$ cat src/rtl/instr_cache_refill_ctrl.sv
// Instruction-cache refill controller: fetches a missing line beat by beat,
// installs its tag, and walks every set on a flush request.
module instr_cache_refill_ctrl #(
    parameter int unsigned PADDR_WIDTH = 32,
    parameter int unsigned DATA_WIDTH  = 32,
    parameter int unsigned LINE_WORDS  = 8,
    parameter int unsigned NUM_SETS    = 64
) (
    input  logic                          i_clk,
    input  logic                          i_rst,
    input  logic                          i_lookup_valid,
    input  logic [PADDR_WIDTH-1:0]        i_lookup_paddr,
    input  logic                          i_hit,
    input  logic                          i_flush,
    output logic                          o_stall,
    output logic                          o_mem_req_valid,
    input  logic                          i_mem_req_ready,
    output logic [PADDR_WIDTH-1:0]        o_mem_req_addr,
    input  logic                          i_mem_resp_valid,
    input  logic [DATA_WIDTH-1:0]         i_mem_resp_data,
    output logic                          o_fill_we,
    output logic [$clog2(LINE_WORDS)-1:0] o_fill_idx,
    output logic [DATA_WIDTH-1:0]         o_fill_data,
    output logic                          o_tag_we,
    output logic [PADDR_WIDTH-1:0]        o_tag_paddr,
    output logic                          o_inv_we,
    output logic [$clog2(NUM_SETS)-1:0]   o_inv_idx,
    output logic                          o_refill_done
);

    localparam int unsigned OFFSET_BITS = $clog2(LINE_WORDS * DATA_WIDTH / 8);
    localparam int unsigned IDX_W       = $clog2(LINE_WORDS);
    localparam int unsigned SET_W       = $clog2(NUM_SETS);
    localparam logic [PADDR_WIDTH-1:0] ALIGN_MASK = {PADDR_WIDTH{1'b1}} << OFFSET_BITS;

    typedef enum logic [2:0] {StIdle, StReq, StFill, StTag, StFlush} state_t;

    state_t                  r_state;
    logic [IDX_W-1:0]        r_beat_cnt;
    logic [SET_W-1:0]        r_inv_cnt;
    logic                    r_flush_pend;
    logic [PADDR_WIDTH-1:0]  r_addr;

    logic w_miss;
    logic w_last_beat;
    logic w_last_inv;

    assign w_miss      = i_lookup_valid & ~i_hit;
    assign w_last_beat = (r_beat_cnt == IDX_W'(LINE_WORDS - 1));
    assign w_last_inv  = (r_inv_cnt == SET_W'(NUM_SETS - 1));

    always_ff @(posedge i_clk or posedge i_rst) begin
        if (i_rst) begin
            r_state      <= StIdle;
            r_beat_cnt   <= '0;
            r_inv_cnt    <= '0;
            r_flush_pend <= 1'b0;
            r_addr       <= '0;
        end else begin
            case (r_state)
                StIdle: begin
                    if (i_flush) begin
                        r_state      <= StFlush;
                        r_flush_pend <= 1'b0;
                    end else if (w_miss) begin
                        r_state <= StReq;
                        r_addr  <= i_lookup_paddr & ALIGN_MASK;
                    end
                end
                StReq: begin
                    if (i_flush) r_flush_pend <= 1'b1;
                    if (i_mem_req_ready) begin
                        r_state    <= StFill;
                        r_beat_cnt <= '0;
                    end
                end
                StFill: begin
                    if (i_flush) r_flush_pend <= 1'b1;
                    if (i_mem_resp_valid) begin
                        // Power-of-two line length: the increment wraps to 0 on the last beat.
                        r_beat_cnt <= r_beat_cnt + 1'b1;
                        if (w_last_beat) r_state <= StTag;
                    end
                end
                StTag: begin
                    if (r_flush_pend || i_flush) begin
                        r_state      <= StFlush;
                        r_flush_pend <= 1'b0;
                    end else begin
                        r_state <= StIdle;
                    end
                end
                StFlush: begin
                    if (w_last_inv) begin
                        r_state   <= StIdle;
                        r_inv_cnt <= '0;
                    end else begin
                        r_inv_cnt <= r_inv_cnt + 1'b1;
                    end
                end
                default: r_state <= StIdle;
            endcase
        end
    end

    // Outputs decode the registered state; fill strobes pass the beat through in-cycle.
    always_comb begin
        o_stall         = 1'b1;
        o_mem_req_valid = 1'b0;
        o_mem_req_addr  = '0;
        o_fill_we       = 1'b0;
        o_fill_idx      = '0;
        o_fill_data     = '0;
        o_tag_we        = 1'b0;
        o_tag_paddr     = '0;
        o_inv_we        = 1'b0;
        o_inv_idx       = '0;
        o_refill_done   = 1'b0;
        case (r_state)
            StIdle: o_stall = w_miss;
            StReq: begin
                o_mem_req_valid = 1'b1;
                o_mem_req_addr  = r_addr;
            end
            StFill: begin
                if (i_mem_resp_valid) begin
                    o_fill_we   = 1'b1;
                    o_fill_idx  = r_beat_cnt;
                    o_fill_data = i_mem_resp_data;
                end
            end
            StTag: begin
                o_tag_we      = 1'b1;
                o_tag_paddr   = r_addr;
                o_refill_done = 1'b1;
            end
            StFlush: begin
                o_inv_we  = 1'b1;
                o_inv_idx = r_inv_cnt;
            end
            default: o_stall = 1'b1;
        endcase
    end

endmodule

$ cat config.mk
export PLATFORM = asap7
export DESIGN_NAME = instr_cache_refill_ctrl
export DESIGN_NICKNAME = d
export VERILOG_FILES = /design/src/rtl/instr_cache_refill_ctrl.sv
export SDC_FILE = /design/constraint.sdc
export NUM_CORES = 1
export LEC_CHECK = 0
export ABC_CLOCK_PERIOD_IN_PS = 310
export BUFFER_PORTS_ARGS = -buffer_cell BUFx2_ASAP7_75t_R
export CAP_MARGIN = 20
export CORE_MARGIN = 2.5
export CORE_UTILIZATION = 46
export CORNER = TC
export DETAILED_ROUTE_END_ITERATION = 16
export GPL_TIMING_DRIVEN = 0
export PLACE_DENSITY = 0.83
export RECOVER_POWER = 25
export SYNTH_ARGS = -nofsm -noshare
export SYNTH_HDL_FRONTEND = slang
export SYNTH_SLANG_ARGS = --single-unit
$ cat constraint.sdc
# times in ps, capacitances in fF
create_clock -name i_clk -period 310 [get_ports i_clk]
set_input_delay 62 -clock i_clk [delete_from_list [all_inputs] [get_ports i_clk]]
set_output_delay 62 -clock i_clk [all_outputs]
set_load 10 [all_outputs]
==> results.json, run 1 <==
{
  "antenna_left": 0,
  "utilization_pct": 90.0,
  "synth-async-reset-ratio_pct": 100,
  "cts_hold_buffers": 0,
  "clock-sinks": 40,
  "fin_setup_tns_ps": -2859,
  "ys_ff_latch": 40,
  "max-cap-violations": 0,
  "synth_cell_type_count": 32,
  "rsz0062_at_grt": "true",
  "post-place-ws_ps": -34.6,
  "path_max_fanout": 7,
  "grt_pass1_vias": 3674,
  "timing.fmax_ghz": 2.89,
  "grt_pass1_wl_mm": 2.16,
  "cts_buffer_depth": 2,
  "final_common_cell": "BUFx6f",
  "boundaryPins": 182,
  "clk_latency_ps": 54,
  "syn_to_final_growth_pct": 89.2,
  "synth_seq_area_share_pct": 39.2,
  "grt_max_degree": 17,
  "netlist_instances": 294,
  "setup_ws_ps": -36.4,
  "syn_avg_cell_area_um2": 0.132,
  "die-area_um2": 201,
  "final_cell_mix": "BUFx6f (104), BUFx2 (86), DFFASRHQNx1 (40), TIEHIx1 (40), NOR2x2 (34)",
  "period_needed_ps": 346,
  "power_leakage_nw": 96.4,
  "drv_slew": 0,
  "routed_wirelength_mm": 1.65,
  "power.density_mw_per_mm2": 17700,
  "cts_tree": "built",
  "critPathCaptureType": "output pin",
  "overflow": 0,
  "drc_errors": 0,
  "clock_skew_ps": 4.86,
  "r2r-start": "r_state[2]$_DFFE_PP0P_",
  "first_pass_iters": 4,
  "diodes": 0,
  "startpoint": "r_state[1]$_DFFE_PP0P_",
  "worstPathRequired_ps": 248,
  "track_usage_pct": 8.62,
  "clockRootBuffer": "BUFx2",
  "port_buffers": 166,
  "synth_top_flop_cell": "DFFASRHQNx1",
  "vias_per_cell": 6.28,
  "violations": "setup timing",
  "start_util_pct": 47.6,
  "place.gp.congestion": 0.556,
  "final_hold_viol_count": 0,
  "crit_arrival_ps": 284,
  "cts.reportedPaths.clkPinSlew_ps": 38,
  "numCtsBuffers": 5,
  "worst_pin_slew_ps": 86.4,
  "die-width_um": 14.2,
  "coreArea_um2": 81.3,
  "hpwl_mm": 1.09,
  "first_iter_violations": 54,
  "post_route_cells_drive_above_1_share_pct": 62.1,
  "crit_path_start_kind": "flop",
  "rows": 33,
  "vias": 3827,
  "status": "finished, violations left",
  "wl_per_cell_um": 2.71,
  "peakVddDrop_uv": 5610,
  "die_y_um": 14.2,
  "cts_htree_levels": 2,
  "nets": 613,
  "setup-violations-final": 102,
  "hold_path.class": "input pin to asynchronous set/reset pin",
  "total_power_mw": 1.29,
  "holdWs_ps": 17.7,
  "synth_area_um2": 38.7,
  "finalCritPeriodShare_pct": 112,
  "critical_path_class": "flop to output pin",
  "slew-limit-headroom_pct": 73.0,
  "yosysWarnings": 1
}
## registers in the layout, summed over array words and instances, names as in the netlist
name,cells
r_addr,27
r_beat_cnt,3
r_flush_pend,1
r_inv_cnt,6
r_state,3
## routing by layer
| layer | up-vias | GRT usage, % | routed length (um) |
|---|---|---|---|
| M1 | 1393 | - | - |
| M2 | 1998 | 14.7 | 468 |
| M3 | 361 | 16.4 | 771 |
| M4 | 75 | 8.01 | 309 |
| M5 | 0 | 3.60 | 101 |
| M6 | 0 | 0 | 0 |
| M7 | - | 0 | 0 |
## per-stage QoR
step	instance area, um^2	cells
after floorplan	41.0	342
after global placement	55.1	574
after detailed placement	55.5	576
after CTS	68.8	600
after global routing	73.2	609
final	73.2	609
## final timing paths
check / to / cells past startpoint / slack [ps]
min in group i_clk: r_addr[28]$_DFFE_PP0P_ / 2 / 22
setup reg to reg: r_inv_cnt[5]$_DFFE_PP0P_ / 7 / -5
max in group asynchronous: r_addr[20]$_DFFE_PP0P_ / 3 / 202
setup / recovery: o_fill_data[29] / 7 / -36
hold reg to reg: r_beat_cnt[2]$_DFFE_PP0P_ / 1 / 61
hold / removal: r_addr[26]$_DFFE_PP0P_ / 2 / 18
## cells in the mapped netlist, types with 4 or more instances
library cell / instances / area [um^2]
BUFx2: 20 / 1.46
OA211x2: 4 / 0.467
AND3x1: 38 / 3.32
NOR2x1: 62 / 5.42
NAND2x1: 29 / 2.54
OR3x1: 7 / 0.612
BUFx3: 8 / 0.700
OA21x2: 30 / 3.06
AND2x2: 5 / 0.437
DFFASRHQNx1: 40 / 15.2
INVx1: 11 / 0.481
BUFx6f: 5 / 0.729
## kinds of logic (layout without fill, tap and decap cells)
group / after synthesis / after routing / synth area share (%)
AOI/OAI and AO/OA: 45 / 45 / 12.9
DFF: 40 / 40 / 39.2
buffers and inverters: 50 / 251 / 10.7
and+or+nand+nor: 152 / 152 / 34.9
xor gates and xnor gates: 5 / 5 / 2.07
other: 2 / 50 / 0.226
## layout make-up
class	count	area [um^2]
sequential	40	15.2
fill	239	8.12
tap	66	1.92
inverter	15	0.933
multi-input combinational	202	22.8
buffer	34	4.64
clock inverter	1	0.0729
clock buffer	7	0.714
timing repair buffer	194	24.7
tie	50	2.19
## power by group
part,total (mW),switching [mW],internal [mW]
Combinational,0.825,0.438,0.387
Sequential,0.377,0.119,0.258
Clock,0.0896,0.0503,0.0393
Total,1.29,0.607,0.685
## repair_timing
item | in CTS | in global routing
resized for setup | 369 | 56
setup buffers | 13 | 7
pin swaps | 19 | 7
endpoints found under the setup margin | 100 | 101
gates cloned | 4 | 2
endpoints found under the hold margin | 0 | 0
## worst max-delay path, cell delays in order, from the launching register on
cell,delay [ps]
DFFASRHQNx1,67
BUFx6f,26
INVx5,10
AND3x4,31
BUFx6f,23
BUFx12f,19
AND3x4,28
BUFx12f,19
(Power assumes the default switching activity.)
==> run 2, diff against run 1 <==
Settings changed: CORE_UTILIZATION 46 to 47, CTS_BUF_LIST set to BUFx8_ASAP7_75t_R, PLACE_DENSITY 0.83 to 0.84.
==> results.json, run 2 (synthesis gave the netlist of run 1 again) <==
{
  "die-area_um2": 198,
  "syn_to_final_growth_pct": 84.8,
  "crit_path_start_kind": "flop",
  "clock-sinks": 40,
  "setup-violations-final": 100,
  "antenna_left": 0,
  "setup_ws_ps": -27.0,
  "utilization_pct": 91.8,
  "boundaryPins": 182,
  "wl_per_cell_um": 2.62,
  "cts_htree_levels": 2,
  "first_iter_violations": 69,
  "critical_path_class": "flop to output pin",
  "nets": 616,
  "finalCritPeriodShare_pct": 109,
  "total_power_mw": 1.32,
  "rows": 32,
  "place.gp.congestion": 0.539,
  "top_register": "r_addr",
  "slowest_delay_ps": 61,
  "port_buffers": 166,
  "crit_chain": "BUFx6f, BUFx6f, OR3x1, BUFx6f, BUFx6f, NOR2x2, BUFx6f",
  "numCtsBuffers": 5,
  "final_hold_viol_count": 0,
  "period_needed_ps": 337,
  "final_cell_area_um2": 71.5,
  "worst_pin_slew_ps": 67.2,
  "fillers": 204,
  "grt_pass1_vias": 3611,
  "peakVddDrop_uv": 6600,
  "dp.cells": 575,
  "clk_latency_ps": 48,
  "cts_buffer_depth": 2,
  "hold_path.class": "input pin to asynchronous set/reset pin",
  "grt_pass1_wl_mm": 2.11,
  "start_util_pct": 49.7,
  "critPathCaptureType": "output pin",
  "max-cap-violations": 0,
  "die-width_um": 14.1,
  "drv_slew": 0,
  "worstPathRequired_ps": 248,
  "routed_wirelength_mm": 1.60,
  "die_y_um": 14.1,
  "grt_max_degree": 16,
  "vias_per_cell": 6.40,
  "post-place-ws_ps": -34.7,
  "final_cell_mix": "BUFx6f (118), BUFx2 (81), DFFASRHQNx1 (40), TIEHIx1 (40), NOR2x2 (35)",
  "hpwl_mm": 1.09,
  "slew-limit-headroom_pct": 79.0,
  "clockRootBuffer": "BUFx8",
  "drc_errors": 0,
  "first_pass_iters": 4,
  "violations": "setup timing",
  "crit_arrival_ps": 275,
  "power.density_mw_per_mm2": 18500,
  "timing.fmax_ghz": 2.97,
  "track_usage_pct": 8.42,
  "rsz0062_at_grt": "true",
  "slowest_stage": "DFFASRHQNx1",
  "reg.largest.list": "r_addr x27, r_inv_cnt x6",
  "crit_path_frequent_cell": "BUFx6f",
  "clock_skew_ps": 2.16,
  "status": "finished, violations left",
  "cts.reportedPaths.clkPinSlew_ps": 16,
  "placedInstanceArea_um2": 55.5,
  "overflow": 0,
  "final_common_cell": "BUFx6f",
  "post_route_cells_drive_above_1_share_pct": 62.1,
  "power_leakage_nw": 91.8,
  "vias": 3901,
  "path_max_fanout": 7,
  "cts_tree": "built",
  "instances_no_fill": 610,
  "largest_reg_flops": 27,
  "coreArea_um2": 77.9,
  "diodes": 0
}
==> run 2: cell count changes in the layout (fill, tap and decap cells not counted), moves of 4 or more <==
cell	delta
BUFx6f	+14
BUFx12f	-12
AND3x4	-10
AND3x2	+9
BUFx2	-5
BUFx8	+4
==> run 2: layer usage <==
metal  GRT usage [%]  vias to the layer above  wire length [um]
M1                 -                     1399                 -
M2              14.7                     1977               469
M3              15.4                      429               693
M4              8.24                       92               314
M5              3.59                        4               122
M6                 0                        0                 0
M7                 0                        -                 0
==> run 2: repair_timing <==
item                       4_1_cts  5_1_grt
hold buffers                     0        0
cloned                           3        2
resized for setup              356       49
pin swaps                        3        4
setup endpoints to repair      100      101
setup buffers                   17        8
==> run 2: power breakdown <==
group | total (mW) | internal, mW | switching, mW
Clock | 0.120 | 0.0678 | 0.0521
Combinational | 0.822 | 0.388 | 0.435
Sequential | 0.380 | 0.261 | 0.119
Total | 1.32 | 0.716 | 0.606
==> run 2: final cells by class <==
cell class / count / area [um^2] / share of cell area, %
plain buffers: 34 / 4.61 / 6.44
clock buffers: 6 / 1.05 / 1.47
clock inverters: 2 / 0.131 / 0.183
inverters: 15 / 0.948 / 1.33
multi-input cells: 202 / 21.8 / 30.5
flip-flops and latches: 40 / 15.2 / 21.2
well taps: 64 / 1.87 / 2.61
tie cells: 50 / 2.19 / 3.06
repair buffers: 197 / 23.8 / 33.3
==> run 2: critical path, delay by kind of cell (launching register included) <==
kind,cells,cell delay [ps]
buf+inv,5,116
simple gates,2,41
flops,1,61
==> run 2: worst paths after layout <==
kind	from	to	slack [ps]	cells past startpoint
min in group i_clk	i_lookup_paddr[15]	r_addr[15]$_DFFE_PP0P_	37	2
hold reg to reg	r_beat_cnt[2]$_DFFE_PP0P_	r_beat_cnt[2]$_DFFE_PP0P_	61	1
setup / recovery	r_state[1]$_DFFE_PP0P_	o_tag_paddr[5]	-27	7
hold / removal	i_rst	r_inv_cnt[4]$_DFFE_PP0P_	14	2
max in group asynchronous	i_rst	r_addr[27]$_DFFE_PP0P_	177	4
setup reg to reg	r_state[2]$_DFFE_PP0P_	r_inv_cnt[5]$_DFFE_PP0P_	10	7
==> run 2: metrics by stage <==
step	hold WS (ps)	setup TNS, ps
finish	14.0	-1707
CTS	16.4	-1349
detailed placement	60.3	-946
global placement	61.4	-872
global route	13.2	-2351
floorplan	57.8	-148
==> run 3, diff against run 2 <==
Settings changed: PLACE_DENSITY 0.84 to 0.89.
==> results.json, run 3 (synthesis gave the netlist of run 1 again) <==
{
  "die_y_um": 14.1,
  "crit_arrival_ps": 277,
  "crit_path_frequent_cell": "BUFx6f",
  "final_hold_viol_count": 0,
  "critPathCaptureType": "output pin",
  "max-cap-violations": 0,
  "cts.reportedPaths.clkPinSlew_ps": 16,
  "nets": 614,
  "drv_slew": 0,
  "slowest_stage": "DFFASRHQNx1",
  "crit_path_start_kind": "flop",
  "place.gp.congestion": 0.549,
  "rsz0062_at_grt": "true",
  "die-area_um2": 198,
  "clock_skew_ps": 2.15,
  "vias": 4078,
  "first_iter_violations": 103,
  "critical_path_class": "flop to output pin",
  "critical_path_buf_inv_count": 5,
  "start_util_pct": 49.7,
  "slowest_delay_ps": 61,
  "grt_pass1_vias": 3787,
  "clock-sinks": 40,
  "rows": 32,
  "wl_per_cell_um": 2.89,
  "cts_tree": "built",
  "syn_to_final_growth_pct": 83.1,
  "clockRootBuffer": "BUFx8",
  "overflow": 0,
  "reg.largest.list": "r_addr x27, r_inv_cnt x6",
  "holdWs_ps": 37.2,
  "final_common_cell": "BUFx6f",
  "worst_pin_slew_ps": 124,
  "cts_hold_buffers": 0,
  "die-width_um": 14.1,
  "total_power_mw": 1.31,
  "coreArea_um2": 77.9,
  "grt_pass1_wl_mm": 2.27,
  "crit_chain": "BUFx6f, BUFx6f, OR3x1, BUFx6f, BUFx12f, NOR2x1, BUFx6f",
  "cp_top_family": "buffers and inverters",
  "placedInstanceArea_um2": 55.4,
  "top_register": "r_addr",
  "track_usage_pct": 9.15,
  "first_pass_iters": 4,
  "slew-limit-headroom_pct": 61.2,
  "clk_latency_ps": 47,
  "port_buffers": 166,
  "period_needed_ps": 339,
  "power.density_mw_per_mm2": 18400,
  "worstPathRequired_ps": 248,
  "hold_path.class": "input pin to flop",
  "hpwl_mm": 1.09,
  "finalCritPeriodShare_pct": 109,
  "diodes": 0,
  "antenna_left": 0,
  "cts_htree_levels": 2,
  "timing.fmax_ghz": 2.95,
  "boundaryPins": 182,
  "post-place-ws_ps": -33.8,
  "status": "finished, violations left",
  "setup-violations-final": 100,
  "power_leakage_nw": 90.7,
  "setup_ws_ps": -29.3,
  "peakVddDrop_uv": 6070,
  "final_cell_area_um2": 70.8,
  "violations": "setup timing",
  "vias_per_cell": 6.72,
  "post_route_cells_drive_above_1_share_pct": 61.5,
  "drc_errors": 0,
  "path_max_fanout": 7,
  "numCtsBuffers": 5,
  "utilization_pct": 90.9,
  "grt_max_degree": 17,
  "routed_wirelength_mm": 1.76,
  "final_cell_mix": "BUFx6f (113), BUFx2 (81), DFFASRHQNx1 (40), TIEHIx1 (40), NOR2x2 (33)",
  "largest_reg_flops": 27,
  "cts_buffer_depth": 2
}
run 3: stage by stage:
step / TNS [ps] / instances
final: -1782 / 607
after global routing: -2411 / 607
after CTS: -1096 / 601
after detailed placement: -966 / 574
after global placement: -881 / 572
after floorplan: -148 / 342
run 3: metal layers:
metal	wire [um]	GRT usage (%)	up-vias	part of all wire [%]
M7	0	0	-	0
M6	0	0	0	0
M5	105	2.98	2	6.0
M4	332	8.70	89	19
M3	795	17.6	458	45
M2	522	15.8	2135	30
M1	-	-	1394	-
run 3: path summary, 6_finish.rpt:
check | start | end | slack (ps) | cells past startpoint
max | r_state[1]$_DFFE_PP0P_ | o_tag_paddr[14] | -29 | 7
min | i_lookup_paddr[28] | r_addr[28]$_DFFE_PP0P_ | 37 | 2
max reg2reg | r_state[2]$_DFFE_PP0P_ | r_inv_cnt[5]$_DFFE_PP0P_ | 10 | 7
min reg2reg | r_beat_cnt[2]$_DFFE_PP0P_ | r_beat_cnt[2]$_DFFE_PP0P_ | 62 | 1
max in group asynchronous | i_rst | r_addr[29]$_DFFE_PP0P_ | 128 | 4
min in group asynchronous | i_rst | r_inv_cnt[5]$_DFFE_PP0P_ | 42 | 2
run 3: final cells by class:
class	instances	area, um^2
clock inverter	2	0.102
multi-input combinational	202	21.7
inverter	15	0.919
sequential	40	15.2
buffer	34	4.46
fill	198	7.07
clock buffer	5	0.875
timing repair buffer	195	23.6
tie	50	2.19
tap	64	1.87
run 3: report_power, final:
group	internal, mW	switching (mW)
clock network	0.0564	0.0513
registers	0.261	0.119
logic	0.380	0.439
total	0.697	0.610
run 3: worst reg2reg max path: cells and delay by family, from the launching register on:
kind | cells | stage delay (ps)
buffers and inverters | 4 | 96
flip-flops | 1 | 66
XOR/XNOR | 1 | 37
AND/OR/NAND/NOR | 2 | 86
run 3: timing repair:
action	4_1_cts	5_1_grt
setup buffers	18	4
endpoints found under the hold margin	0	0
pin swaps	4	4
endpoints found under the setup margin	100	101
resized for setup	338	56
cloned	3	3
